`src/rtl/mem_copy_engine.sv`:
```
// Source-to-destination word copy through a small backpressured FIFO, with
// optional reversal and saturating bias add; destination is read out sequentially.
module mem_copy_engine #(
  parameter  int DATA_W     = 8,
  parameter  int DEPTH      = 16,
  parameter  int FIFO_DEPTH = 4,
  localparam int ADDR_W     = $clog2(DEPTH)
) (
  input  logic              clk,
  input  logic              rst,
  input  logic              wr_en,
  input  logic [DATA_W-1:0] wr_data,
  input  logic              start,
  input  logic [ADDR_W:0]   len,
  input  logic [1:0]        mode,
  input  logic [DATA_W-1:0] bias,
  input  logic              hold,
  input  logic              rd_en,
  output logic [DATA_W-1:0] rd_data,
  output logic              rd_valid,
  output logic              busy,
  output logic              done,
  output logic              load_full,
  output logic              err
);
  localparam int FAW = $clog2(FIFO_DEPTH);
  localparam logic [ADDR_W:0] DEPTH_L = (ADDR_W+1)'(DEPTH);
  localparam logic [ADDR_W:0] ONE_L   = (ADDR_W+1)'(1);

  typedef enum logic [1:0] {IDLE, RUN, FLUSH, DONE} state_t;

  logic [DATA_W-1:0] src_mem  [DEPTH];
  logic [DATA_W-1:0] dst_mem  [DEPTH];
  logic [DATA_W-1:0] fifo_mem [FIFO_DEPTH];

  state_t            state;
  logic [ADDR_W:0]   wr_ptr, len_q, rd_cnt, last_len;
  logic [ADDR_W-1:0] rd_ptr, dst_ptr;
  logic [1:0]        mode_q;
  logic [DATA_W-1:0] bias_q, src_q;
  logic              src_vld;
  logic [FAW-1:0]    f_wp, f_rp;
  logic [FAW:0]      fifo_cnt;

  logic              src_we, issue, push, pop;
  logic [ADDR_W-1:0] src_addr;
  logic [ADDR_W:0]   start_len;
  logic [DATA_W:0]   sum;
  logic [DATA_W-1:0] head, wdata;

  assign load_full = (wr_ptr == DEPTH_L);
  assign src_we    = wr_en && (state == IDLE) && !start && !load_full;
  assign start_len = (len == '0 || len > DEPTH_L) ? DEPTH_L : len;

  // In-flight read counts against FIFO space so a push can never find it full.
  assign issue    = (state == RUN) &&
                    ((fifo_cnt + (FAW+1)'(src_vld)) < (FAW+1)'(FIFO_DEPTH));
  assign src_addr = mode_q[0] ? ADDR_W'(len_q - ONE_L - rd_cnt) : ADDR_W'(rd_cnt);
  assign push     = src_vld;
  assign pop      = (fifo_cnt != '0) && !hold;

  assign head  = fifo_mem[f_rp];
  assign sum   = {1'b0, head} + {1'b0, bias_q};
  assign wdata = !mode_q[1] ? head : (sum[DATA_W] ? '1 : sum[DATA_W-1:0]);

  // Storage arrays carry no reset.
  always_ff @(posedge clk) begin
    if (src_we) src_mem[wr_ptr[ADDR_W-1:0]] <= wr_data;
    if (issue)  src_q <= src_mem[src_addr];
    if (push)   fifo_mem[f_wp] <= src_q;
    if (pop && !rst) dst_mem[dst_ptr] <= wdata;
  end

  always_ff @(posedge clk) begin
    if (rst) begin
      state    <= IDLE;
      busy     <= 1'b0;
      done     <= 1'b0;
      err      <= 1'b0;
      rd_data  <= '0;
      rd_valid <= 1'b0;
      wr_ptr   <= '0;
      rd_ptr   <= '0;
      last_len <= DEPTH_L;
      len_q    <= DEPTH_L;
      mode_q   <= '0;
      bias_q   <= '0;
      rd_cnt   <= '0;
      dst_ptr  <= '0;
      src_vld  <= 1'b0;
      f_wp     <= '0;
      f_rp     <= '0;
      fifo_cnt <= '0;
    end else begin
      if (src_we) wr_ptr <= wr_ptr + ONE_L;
      if ((start || wr_en) && state != IDLE) err <= 1'b1;
      if (start && wr_en && state == IDLE)   err <= 1'b1;

      src_vld <= issue;
      if (issue) rd_cnt <= rd_cnt + ONE_L;
      if (push)  f_wp <= f_wp + FAW'(1);
      if (pop) begin
        f_rp    <= f_rp + FAW'(1);
        dst_ptr <= dst_ptr + ADDR_W'(1);
      end
      case ({push, pop})
        2'b10:   fifo_cnt <= fifo_cnt + (FAW+1)'(1);
        2'b01:   fifo_cnt <= fifo_cnt - (FAW+1)'(1);
        default: fifo_cnt <= fifo_cnt;
      endcase

      rd_valid <= 1'b0;
      if (state == IDLE && rd_en) begin
        rd_data  <= dst_mem[rd_ptr];
        rd_valid <= 1'b1;
        rd_ptr   <= ({1'b0, rd_ptr} == last_len - ONE_L) ? '0 : rd_ptr + ADDR_W'(1);
      end

      case (state)
        IDLE: if (start) begin
          state   <= RUN;
          busy    <= 1'b1;
          len_q   <= start_len;
          mode_q  <= mode;
          bias_q  <= bias;
          rd_cnt  <= '0;
          dst_ptr <= '0;
          rd_ptr  <= '0;
        end
        RUN:   if (issue && rd_cnt == len_q - ONE_L) state <= FLUSH;
        FLUSH: if (fifo_cnt == '0 && !src_vld) begin
          state <= DONE;
          done  <= 1'b1;
        end
        DONE: begin
          state    <= IDLE;
          busy     <= 1'b0;
          done     <= 1'b0;
          wr_ptr   <= '0;
          last_len <= len_q;
        end
        default: state <= IDLE;
      endcase
    end
  end
endmodule

```
`config.mk`:
```
export PLATFORM = ihp-sg13g2
export DESIGN_NAME = mem_copy_engine
export DESIGN_NICKNAME = d
export VERILOG_FILES = /design/src/rtl/mem_copy_engine.sv
export SDC_FILE = /design/constraint.sdc
export NUM_CORES = 1
export LEC_CHECK = 0
export BUFFER_PORTS_ARGS = -buffer_cell sg13g2_buf_2
export CAP_MARGIN = 10
export CORE_ASPECT_RATIO = 1.75
export CORE_MARGIN = 20
export CORE_UTILIZATION = 60
export DETAILED_ROUTE_END_ITERATION = 8
export GPL_ROUTABILITY_DRIVEN = 0
export GPL_TIMING_DRIVEN = 0
export PLACE_DENSITY_LB_ADDON = 0.25
export SLEW_MARGIN = 20
export SYNTH_ARGS = -nofsm -noshare
export SYNTH_HDL_FRONTEND = slang
export SYNTH_SLANG_ARGS = --single-unit
```
`constraint.sdc`:
```
create_clock -name clk -period 3.4 [get_ports clk]
set_clock_uncertainty 0.05 [all_clocks]
set_input_delay 0.17 -clock clk [delete_from_list [all_inputs] [get_ports clk]]
set_output_delay 0.17 -clock clk [all_outputs]
set_load 0.05 [all_outputs]
```
# Word-level counts from Yosys, hierarchy flattened
# Memory sizes are Yosys's and may differ from the RTL's. A register that Yosys moved wholly into a read port is not among the register bits.
# Index checks and enable logic that the tools add are counted.
classes:
  n_addsub: 13
  n_lt_le_gt_ge: 2
  n_eq_ne: 11
  muxes: 34
  reduce_logical: 33
ops:
  columns: ["cell", "count"]
  rows:
  - ["4-bit two-way mux", 8]
  - ["5-bit two-way mux", 4]
  - ["8-bit two-way mux", 2]
  - ["1-bit logical AND", 12]
  - ["1-bit two-way mux", 11]
  - ["5-bit by 1-bit adder with 5-bit output, second input constant", 2]
  - ["2-bit two-way mux", 5]
  - ["2-bit nonzero test", 5]
  - ["5-bit by 1-bit subtractor with 5-bit output, second input constant", 2]
  - ["8-bit by 8-bit adder with 9-bit output", 1]
  - ["4-bit by 1-bit adder with 4-bit output, second input constant", 2]
  - ["2-bit case mux with 4 select lines", 1]
  - ["2-bit equality test, second input constant", 3]
  - ["3-bit case mux with 2 select lines", 1]
  - ["2-bit AND reduction", 3]
  - ["4-bit by 5-bit equality test with 1-bit output", 1]
  - ["5-bit equality test", 1]
  - ["5-bit equality test, second input constant", 1]
  - ["5-bit greater-than comparator, second input constant", 1]
  - ["1-bit logical NOT", 5]
  - ["5-bit logical NOT", 1]
  - ["2-bit by 1-bit adder with 2-bit output, second input constant", 2]
  - ["2-bit by 1-bit equality test with 1-bit output, second input constant", 2]
  - ["2-bit inequality test, second input constant", 2]
  - ["13 further kinds", 15]
totals:
  ff_bits: 52
  ramBits: 288
  in_bits: 29
  output_inout_bits: 13
  word_cells: 113
  mem_count: 3
memory_table:
  columns: ["memory", "words", "word_bits", "rd", "rd_clocked_by_memory_dff", "write_ports", "line_no", "rtl"]
  rows:
  - ["dst_mem", 16, 8, 1, 1, 1, "33", "logic [DATA_W-1:0] dst_mem [DEPTH];"]
  - ["src_mem", 16, 8, 1, 1, 1, "32", "logic [DATA_W-1:0] src_mem [DEPTH];"]
  - ["fifo_mem", 4, 8, 1, 1, 1, "34", "logic [DATA_W-1:0] fifo_mem [FIFO_DEPTH];"]

# Longest topological paths before layout
# Gate-level depths: netlist (run 1).
logic_depth:
  ltp_word: 6
  depth_mapped: 13
  depth_no_buf: 8

# Least setup slack after synthesis (run 1)
# No wires, ideal clock.
synth_path:
  kind: "reg2reg"
  from: "register with a tool-made name"
  to: "memory dst_mem[5][6]"
  setup_ns: 0.118
  arrival_time_ns: 1.819
  t_required_ns: 3.232
  path_slack_ns: 1.413
  path_stages_with_launch: 12
  path_buffers: 3
  period_less_slack_ns: 1.987
  path_cell_list: "dfrbpq_1 buf_16 mux4_1 nand3_1 and2_1 a221oi_1 buf_4 nand2b_2 mux2_2 nor4_2 buf_8 mux2_1"
synth_lines:
  columns: ["item", "line_no"]
  rows:
  - ["end: declaration", "33"]

==> results of run 1 <==
layer usage:
layer   track usage [%]  wire [µm]  vias up
Metal5                0          1        -
Metal4             1.32       4670        2
Metal3             11.1      17300      420
Metal2             31.7      35400     5362
Metal1                -          -     5922
cells by family (layout without fill, tap and decap cells):
kind of cell | Yosys count | count (layout) | share of synthesized area (%)
other | 1 | 358 | 0.0230
multiplexers | 322 | 322 | 24.1
XOR/XNOR | 43 | 43 | 1.98
AO/OA/AOI/OAI | 155 | 155 | 4.74
AND/OR/NAND/NOR | 325 | 325 | 8.60
flip-flops | 358 | 358 | 55.5
buffers and inverters | 169 | 334 | 5.04
worst max path at each step:
| stage | to | slack (ns) | depth (start not counted) | from |
|---|---|---|---|---|
| detailed placement | dst_mem[4][6] | 0.66 | 14 | flip-flop |
| CTS | dst_mem[4][6] | 0.64 | 14 | flip-flop |
| floorplan | dst_mem[5][6] | 1.41 | 11 | flip-flop |
| global route | dst_mem[1][6] | 0.51 | 14 | flip-flop |
| global placement | dst_mem[6][6] | 1.01 | 11 | flip-flop |
| finish | dst_mem[4][6] | 0.65 | 14 | flip-flop |
cell usage after synthesis, drive strengths merged:
library cell | instances | area share (%)
buf | 131 | 4.2
and2 | 15 | 0.44
and3 | 3 | 0.12
a21oi | 33 | 0.96
nand3b | 5 | 0.20
nor3 | 24 | 0.74
dfrbpq | 358 | 56
nor4 | 9 | 0.34
nand4 | 4 | 0.14
mux2 | 234 | 13
dlygate4sd2 | 4 | 0.18
xor2 | 22 | 1.0
tiehi | 1 | 0.023
nor2 | 71 | 1.6
a21o | 7 | 0.28
o21ai | 91 | 2.6
nand2 | 135 | 3.1
a22oi | 19 | 0.65
or2 | 6 | 0.18
nand3 | 20 | 0.57
xnor2 | 21 | 0.96
or4 | 3 | 0.14
inv | 30 | 0.52
a221oi | 5 | 0.23
mux4 | 88 | 11
and4 | 3 | 0.14
nand2b | 11 | 0.33
dlygate4sd1 | 4 | 0.18
nor2b | 12 | 0.34
or3 | 4 | 0.17
area by class of cell:
type | count | area, µm² | share of cell area [%]
Buffer | 139 | 1430 | 3.79
Inverter | 30 | 163 | 0.433
Sequential cell | 358 | 17500 | 46.5
Multi-Input combinational cell | 845 | 12500 | 33.0
Clock inverter | 1 | 7.26 | 0.0193
Clock buffer | 57 | 2590 | 6.86
Timing Repair Buffer | 107 | 905 | 2.40
Tie cell | 358 | 2600 | 6.90
state kept, by name, indices dropped and copies added (netlist names), 4 cells and up, named ones only:
name and flops:
last_len 5, src_mem 128, wr_ptr 5, len_q 5, dst_mem 128, dst_ptr 4, bias_q 8, rd_data 8
rd_ptr 4, src_q 8, fifo_mem 32, rd_cnt 5
power groups by stage:
stage | logic (µW) | registers (µW) | clock network (µW)
after floorplan | 1350 | 6350 | 0
after global placement | 1670 | 6360 | 0
after detailed placement | 1810 | 6380 | 0
after CTS | 1820 | 6340 | 3700
after global routing | 1960 | 6360 | 3850
final | 1820 | 6340 | 3680
stage by stage:
step	area, µm²	power, µW
2_1_floorplan	34200	7700
3_3_place_gp	34500	8040
6_report	37700	11800
3_5_place_dp	35000	8190
5_1_grt	37700	12200
4_1_cts	37700	11900
critical path: cells and delay by family (launching register included):
kind	cells	cell delay (ns)
compound gates	3	0.38
buf+inv	6	0.92
flops	1	0.20
mux	3	0.55
simple gates	2	0.53
timing repair:
| item | 4_1_cts | 5_1_grt |
|---|---|---|
| hold buffers | 7 | 1 |
| endpoints found under the hold margin | 7 | 1 |
| setup endpoints to repair | 0 | 0 |
==> results.cfg, run 1 <==
[final_layout]
area_growth_pct = 19.3
fillers = 2116
layout.cells.non_filler = 1895
drive_above_1_share_pct = 7.12
diodes = 0
final_net_count = 1922
most-common-layout-cells = 358 x dfrbpq_1, 358 x tiehi, 227 x mux2_1
utilization_pct = 72.8

[worst_setup_path]
r2r-end = dst_mem[4][6]
crit_type = reg2reg
worst_r2r_path_depth = 14
reg2reg_slack_ns = 0.65
startpoint_type = flip-flop
end_kind = flip-flop
crit_path_max_fanout = 8
arrival_ns = 2.85
path_cells = buf_16 > mux4_1 > buf_4 > buf_1 > o21ai_1 > a21o_1 > a221oi_1 > buf_4 > nand2b_2 > mux2_2 > nor4_2 > buf_8 > buf_1 > mux2_1
critPathSlowestCell = nor4_2
crit_required_ns = 3.50
slowest_delay_ns = 0.43

[min_path]
hold_path_class = in2reg
hp-start = len[1]
min_to = len_q[1]
whs_path_depth = 3

[sta]
fin_crit_ns = 2.75
finalWorstSetupSlack_ns = 0.653
rsz0062_at_grt = false
worst_pin_slew_ns = 0.485
period_share_pct = 80.8
setup_violations = 0
tns_ns = 0
hold_viol = 0
max-slew-margin-rel_pct = 80.6
slew_violations = 0
whs_ns = 0.0398
fmax_ghz = 0.364
drv_fanout = 0

[global_routing]
grt_overflow = 0
grt_pass1_vias = 11500
grt_pass1_wl_mm = 86.4
grt_antenna_before_repair = 0
grt_start_max_net_pins = 9
grtUsageTotal_pct = 10.4

[yosys]
ys_types = 45
ys_seq_elements = 358
synth_area_um2 = 31600
syn_avg_cell_area_um2 = 23.0
ys_seq_area_share_pct = 55.5
synthCells = 1373
yosysWarnings = 1

[cts]
clk_pin_slew_ns = 0.02
cts-root-buf = buf_16
htreeDepth = 3
ctsResizeCount = 0
clock_latency_ns = 0.27
cts_num_sinks = 358
ctsLongestPathBuffers = 3
cts_setup_buffers = 0
numCtsBuffers = 54
cts_tree = built

[status]
status = completed

[routing]
drt_iter0_markers = 734
wl_per_cell_um = 30.3
drt-pass1-iter-count = 5
drc = 0
finalWirelength_mm = 57.4
antenna_left = 0
viasPerCell = 6.18
dr_total_vias = 11700

[die]
taps = 0
die_h_um = 344
die_area_um2 = 73300
io_pins = 42
start_util_pct = 61.0
rows = 79
die_width_um = 213
core_um2 = 51700

[placed_design]
pre_cts_slack_ns = 0.664
io_buffers = 31
post-dp-hpwl_mm = 45.0
dp_cells = 1829

[power]
power.leakage_uw = 1.14
seqPwrFrac_pct = 53.5
ir_drop_v = 0.00329
power_density_nw_per_um2 = 314
power_frac_clock_pct = 31.1
switching_share_pct = 19.4
internal_power_uw = 9540
p_switching_uw = 2300
combinationalPowerShare_pct = 15.4

[flow_run]
cap_violations = 0
Note: power is estimated with default switching activity, not from simulation.
==> run 2: changes to the inputs <==
--- a/config.mk
+++ b/config.mk
@@ -9,7 +9,7 @@
 export CAP_MARGIN = 10
 export CORE_ASPECT_RATIO = 1.75
 export CORE_MARGIN = 20
-export CORE_UTILIZATION = 60
+export CORE_UTILIZATION = 55
 export DETAILED_ROUTE_END_ITERATION = 8
 export GPL_ROUTABILITY_DRIVEN = 0
 export GPL_TIMING_DRIVEN = 0
==> constraint.sdc (replaced) <==
create_clock -name clk -period 2.5 [get_ports clk]
set_clock_uncertainty 0.05 [all_clocks]
set_input_delay 0.125 -clock clk [delete_from_list [all_inputs] [get_ports clk]]
set_output_delay 0.125 -clock clk [all_outputs]
set_load 0.05 [all_outputs]
==> run 2 against run 1 <==
Against the previous run:
- via count rose by 0.10%
- sequential power up 36%
- die area increased by 7.7%
- highest routed layer is now Metal4
- largest power group unchanged
- sequential share of layout area fell by 0.36 points
==> results.cfg, run 2 (synthesis results as in run 1) <==
[status]
status = completed

[sta]
drv_fanout = 0
slew_violations = 0
finalWorstSetupSlack_ns = 0.0801
fmax_ghz = 0.413
setup_violations = 0
max-slew-margin-rel_pct = 79.3
hold_viol = 0
rsz0062_at_grt = false
worst_pin_slew_ns = 0.519
fin_crit_ns = 2.42
whs_ns = 0.0739
period_share_pct = 96.8

[cts]
clock_latency_ns = 0.28
cts_tree = built
cts-root-buf = buf_16
htreeDepth = 3
numCtsBuffers = 54
ctsLongestPathBuffers = 3
cts_num_sinks = 358
clk_pin_slew_ns = 0.02

[flow_run]
cap_violations = 0

[worst_setup_path]
path_delay_family = buffers and inverters
critPathSlowestCell = a221oi_1
crit_path_max_fanout = 8
startpoint_type = flip-flop
cp.depth = 15
crit_required_ns = 2.61
slowest_delay_ns = 0.30
r2r-end = dst_mem[0][1]
crit_type = reg2reg
cp_num_buf_inv = 7
arrival_ns = 2.53
end_kind = flip-flop
reg2reg_slack_ns = 0.08
critPathMostFrequentCell = buf_4
path_cells = buf_16 > mux4_1 > buf_4 > buf_4 > o21ai_1 > a21o_1 > a221oi_1 > buf_4 > nor4_1 > or3_1 > a221oi_1 > buf_4 > buf_16 > buf_4 > mux2_1
worst_r2r_path_depth = 15

[routing]
wl_metal4_mm = 2.56
drc = 0
drt_iter0_markers = 743
antenna_left = 0
viasPerCell = 6.11
drt-pass1-iter-count = 5
finalWirelength_mm = 57.2
wirelength_metal2_mm = 36.1
metal3WireLength_mm = 18.5
wl_per_cell_um = 29.8
dr_total_vias = 11700

[final_layout]
area_growth_pct = 20.2
layout.cells.non_filler = 1917
utilization_pct = 66.9
layout_commonest_cell = tiehi
final_net_count = 1944
most-common-layout-cells = 358 x tiehi, 357 x dfrbpq_1, 227 x mux2_1
drive_above_1_share_pct = 7.67
fillers = 2528
diodes = 0

[placed_design]
post-dp-hpwl_mm = 45.1
dp_cells = 1829
pre_cts_slack_ns = -0.185
io_buffers = 31

[power]
power.leakage_uw = 1.44
ir_drop_v = 0.00486
power_density_nw_per_um2 = 425

[min_path]
whs_path_depth = 2
min_to = src_mem[7][6]
hold_path_class = in2reg
hp-start = wr_data[6]

[global_routing]
grt_overflow = 0
grt_start_max_net_pins = 9
grt_pass1_wl_mm = 85.9
grt_antenna_before_repair = 0
grtUsageTotal_pct = 9.62
grt_pass1_vias = 11700

[die]
io_pins = 42
core_um2 = 56800
die_area_um2 = 79000
die_h_um = 357
die_width_um = 221
rows = 83
taps = 0
start_util_pct = 55.6
## run 2: where the power goes
part	internal [µW]	switching, µW	total (µW)
clock network	3310	1680	4990
registers	8420	195	8610
logic	1340	1200	2530
## run 2: routing by layer
metal	global-route usage [%]	part of all wire [%]
Metal2	28.7	63
Metal3	11.1	32
Metal4	0.569	4.5
Metal5	0	0
## run 2: cell type report
| type | count | area [µm²] | area share (%) |
|---|---|---|---|
| timing repair buffer | 129 | 1200 | 3.17 |
| clock inverter | 1 | 7.26 | 0.0191 |
| multi-input combinational | 845 | 12500 | 32.8 |
| sequential | 358 | 17500 | 46.2 |
| clock buffer | 57 | 2590 | 6.81 |
| inverter | 30 | 163 | 0.430 |
| buffer | 139 | 1430 | 3.76 |
| tie | 358 | 2600 | 6.84 |
## run 2: worst max-delay path by stage
stage                                to  slack [ns]
after global routing      dst_mem[3][1]        0.01
after detailed placement  dst_mem[5][6]       -0.18
after global placement         src_q[4]        0.05
after floorplan           dst_mem[5][6]        0.51
final                     dst_mem[0][1]        0.08
after CTS                 dst_mem[0][1]        0.03
## run 2: through the flow
stage	total power, µW	setup TNS [ns]	instance area [µm²]
3_5_place_dp	11100	-3.92	35000
5_1_grt	16600	0	38000
6_report	16100	0	38000
3_3_place_gp	10900	0	34500
2_1_floorplan	10500	0	34200
4_1_cts	16100	0	37900
## run 2: timing repair
item	CTS	global route
hold endpoints to repair	16	0
pin swaps	3	7
setup buffers	5	10
resized for setup	6	7
hold buffers	15	0
setup endpoints to repair	37	48
==> run 3: changes to the inputs <==
--- a/config.mk
+++ b/config.mk
@@ -5,11 +5,12 @@
 export SDC_FILE = /design/constraint.sdc
 export NUM_CORES = 1
 export LEC_CHECK = 0
-export BUFFER_PORTS_ARGS = -buffer_cell sg13g2_buf_2
+export ABC_AREA = 1
+export BUFFER_PORTS_ARGS = -buffer_cell sg13g2_buf_4
 export CAP_MARGIN = 10
 export CORE_ASPECT_RATIO = 1.75
 export CORE_MARGIN = 20
-export CORE_UTILIZATION = 55
+export CORE_UTILIZATION = 56
 export DETAILED_ROUTE_END_ITERATION = 8
 export GPL_ROUTABILITY_DRIVEN = 0
 export GPL_TIMING_DRIVEN = 0
==> run 3 against run 2 <==
Against the previous run:
- synthesized cell count up 58%
- sequential share of layout area fell by 3.2 points
- non-clock buffer count up 113
- via count up 47%
- first-iteration DRC count up 110%
- power is 1.8% higher
- clock-buffer cell count did not move
- hold slack got worse by 0.033 ns
- clock power up 1%
- combinational power up 11%
- critical endpoint is now dst_mem[4][0]
- highest routed layer is now Metal5
==> results.cfg, run 3 <==
[final_layout]
drive_above_1_share_pct = 10.1
layout.cells.non_filler = 2787
final_cell_area_um2 = 40800
area_growth_pct = 21.5
layout_commonest_cell = nand2_1
fillers = 2870
diodes = 0
multi_input_area_um2 = 12900
most-common-layout-cells = 418 x nand2_1, 358 x tiehi, 357 x dfrbpq_1
register_area_um2 = 17500
utilization_pct = 69.5
final_net_count = 2814

[worst_setup_path]
worst_r2r_path_depth = 24
critPathSlowestCell = dfrbpq_2
startpoint_type = flip-flop
path_cells = buf_16 > buf_16 > buf_8 > buf_16 > buf_8 > o21ai_1 > nand2_2 > xnor2_1 > nand3_1 > nand2_2 > nand2_2 > nand2_2 > nand2_2 > nand2_2 > nand2_2 > nand3_1 > nand2_2 > buf_8 > nand3_1 > buf_8 > buf_16 > buf_4 > nand3_1 > nand2_2
arrival_ns = 2.49
crit_type = reg2reg
critPathMostFrequentCell = nand2_2
end_kind = flip-flop
r2r-end = dst_mem[4][0]
crit_path_max_fanout = 8
crit_required_ns = 2.61
slowest_delay_ns = 0.19
reg2reg_slack_ns = 0.12

[routing]
wl_per_cell_um = 29.5
viasPerCell = 6.16
antenna_left = 0
finalWirelength_mm = 82.1
drt-pass1-iter-count = 5
drc = 0
drt_iter0_markers = 1575
dr_total_vias = 17200

[die]
io_pins = 42
die_h_um = 364
die_area_um2 = 81900
rows = 84
die_width_um = 225
start_util_pct = 57.2
core_um2 = 58700
taps = 0

[sta]
fin_crit_ns = 2.38
setup_violations = 0
slew_violations = 0
finalWorstSetupSlack_ns = 0.120
worst_pin_slew_ns = 0.351
period_share_pct = 95.2
fmax_ghz = 0.420
max-slew-margin-rel_pct = 86.0
hold_viol = 0
drv_fanout = 0

[yosys]
synthCells = 2173
ys_seq_elements = 358
yosysTopAreaCellShare_pct = 52.3
synth_common_cells = 418 x nand2_1, 358 x dfrbpq_1, 320 x o21ai_1, 181 x a21oi_1, 177 x nand3_1
synth.most_common_cell = nand2_1
synth_area_um2 = 33600
ys.flop_type = dfrbpq_1
syn_avg_cell_area_um2 = 15.4
yosys.area.top_type = dfrbpq_1
yosysWarnings = 1
synth_area_leaders = dfrbpq_1 52%, nand2_1 9.0%, o21ai_1 8.7%
ys_types = 31
ys_seq_area_share_pct = 52.3

[global_routing]
grt_antenna_before_repair = 0
grt_pass1_wl_mm = 120
grt_start_max_net_pins = 9
grt_overflow = 0
grtUsageTotal_pct = 13.1
grt_pass1_vias = 16100

[placed_design]
dp_cells = 2695
io_buffers = 41
pre_cts_slack_ns = -0.471
dpl_cell_area_um2 = 37600
post-dp-hpwl_mm = 66.1

[min_path]
whs_path_depth = 3
hold_path_class = in2reg
hp-start = bias[4]
min_to = bias_q[4]

[cts]
ctsLongestPathBuffers = 3
cts_tree = built
clk_pin_slew_ns = 0.02
numCtsBuffers = 54
cts-root-buf = buf_16
clock_latency_ns = 0.28
cts_num_sinks = 358
htreeDepth = 3

[power]
power_density_nw_per_um2 = 403
power.leakage_uw = 1.36
ir_drop_v = 0.0133

[flow_run]
cap_violations = 0

[status]
status = completed
==> run 3: changes by cell type in the layout (fill, tap and decap cells not counted), moves of 34 or more <==
cell	before	now
nor2b_1	12	46
mux4_1	88	0
buf_4	14	79
inv_1	30	170
nand3_1	20	177
buf_1	175	228
nand2_1	134	418
mux2_1	227	28
a21oi_1	32	181
nand2_2	1	83
o21ai_1	91	320
==> run 3: repair_timing <==
action / CTS / global route
setup buffers: 3 / 10
endpoints found under the hold margin: 21 / 0
gates resized for setup: 12 / 13
endpoints found under the setup margin: 122 / 71
pin swaps: 2 / 12
hold buffers: 21 / 0
==> run 3: how the worst max path moves through the flow <==
| stage | end | slack, ns | start |
|---|---|---|---|
| after floorplan | dst_mem[2][0] | 0.67 | flip-flop |
| after global routing | dst_mem[6][0] | -0.004 | flip-flop |
| after global placement | dst_mem[5][0] | 0.34 | flip-flop |
| after detailed placement | dst_mem[5][0] | -0.47 | flip-flop |
| final | dst_mem[4][0] | 0.12 | flip-flop |
| after CTS | dst_mem[5][0] | 0.003 | flip-flop |
==> run 3: cell type report <==
cell class,count,area share (%)
clock buffers,57,6.34
repair buffers,199,4.97
flip-flops and latches,358,43.0
tie cells,358,6.37
clock inverters,1,0.0178
inverters,173,2.34
multi-input cells,1459,31.7
plain buffers,182,5.27
==> run 3: routing by layer <==
| metal | GRT usage [%] | routed length (µm) | part of all wire [%] | vias to the layer above |
|---|---|---|---|---|
| Metal5 | 0 | 133 | 0.16 | - |
| Metal4 | 5.24 | 14400 | 18 | 29 |
| Metal3 | 13.6 | 24500 | 30 | 1092 |
| Metal2 | 36.7 | 43000 | 52 | 7808 |
| Metal1 | - | - | - | 8250 |
==> run 3: worst max-delay path, delay by kind of cell, from the launching register on <==
family | cells | cell delay, ns
and+or+nand+nor | 13 | 0.97
buffers and inverters | 9 | 0.79
DFF | 1 | 0.19
AOI/OAI and AO/OA | 1 | 0.13
xor gates and xnor gates | 1 | 0.12
==> run 3: stage by stage <==
stage	total power [µW]	hold WS (ns)	setup TNS, ns
after floorplan	10400	0.174	0
after global placement	11100	0.226	0
after detailed placement	11300	0.230	-31.60
after CTS	16300	0.0135	0
after global routing	16900	0.0184	-0.00408
final	16400	0.0410	0
==> run 3: power by group <==
| group | internal (µW) | switching, µW |
|---|---|---|
| Clock | 3320 | 1720 |
| Sequential | 8430 | 164 |
| Combinational | 1080 | 1720 |
==> run 3: cells by family after synthesis <==
| group | after synthesis | synth area share, % |
|---|---|---|
| xor+xnor | 27 | 1.17 |
| mux | 28 | 1.51 |
| other cells | 1 | 0.0216 |
| buf+inv | 355 | 9.25 |
| compound gates | 511 | 13.9 |
| simple gates | 893 | 21.9 |
| flops | 358 | 52.3 |
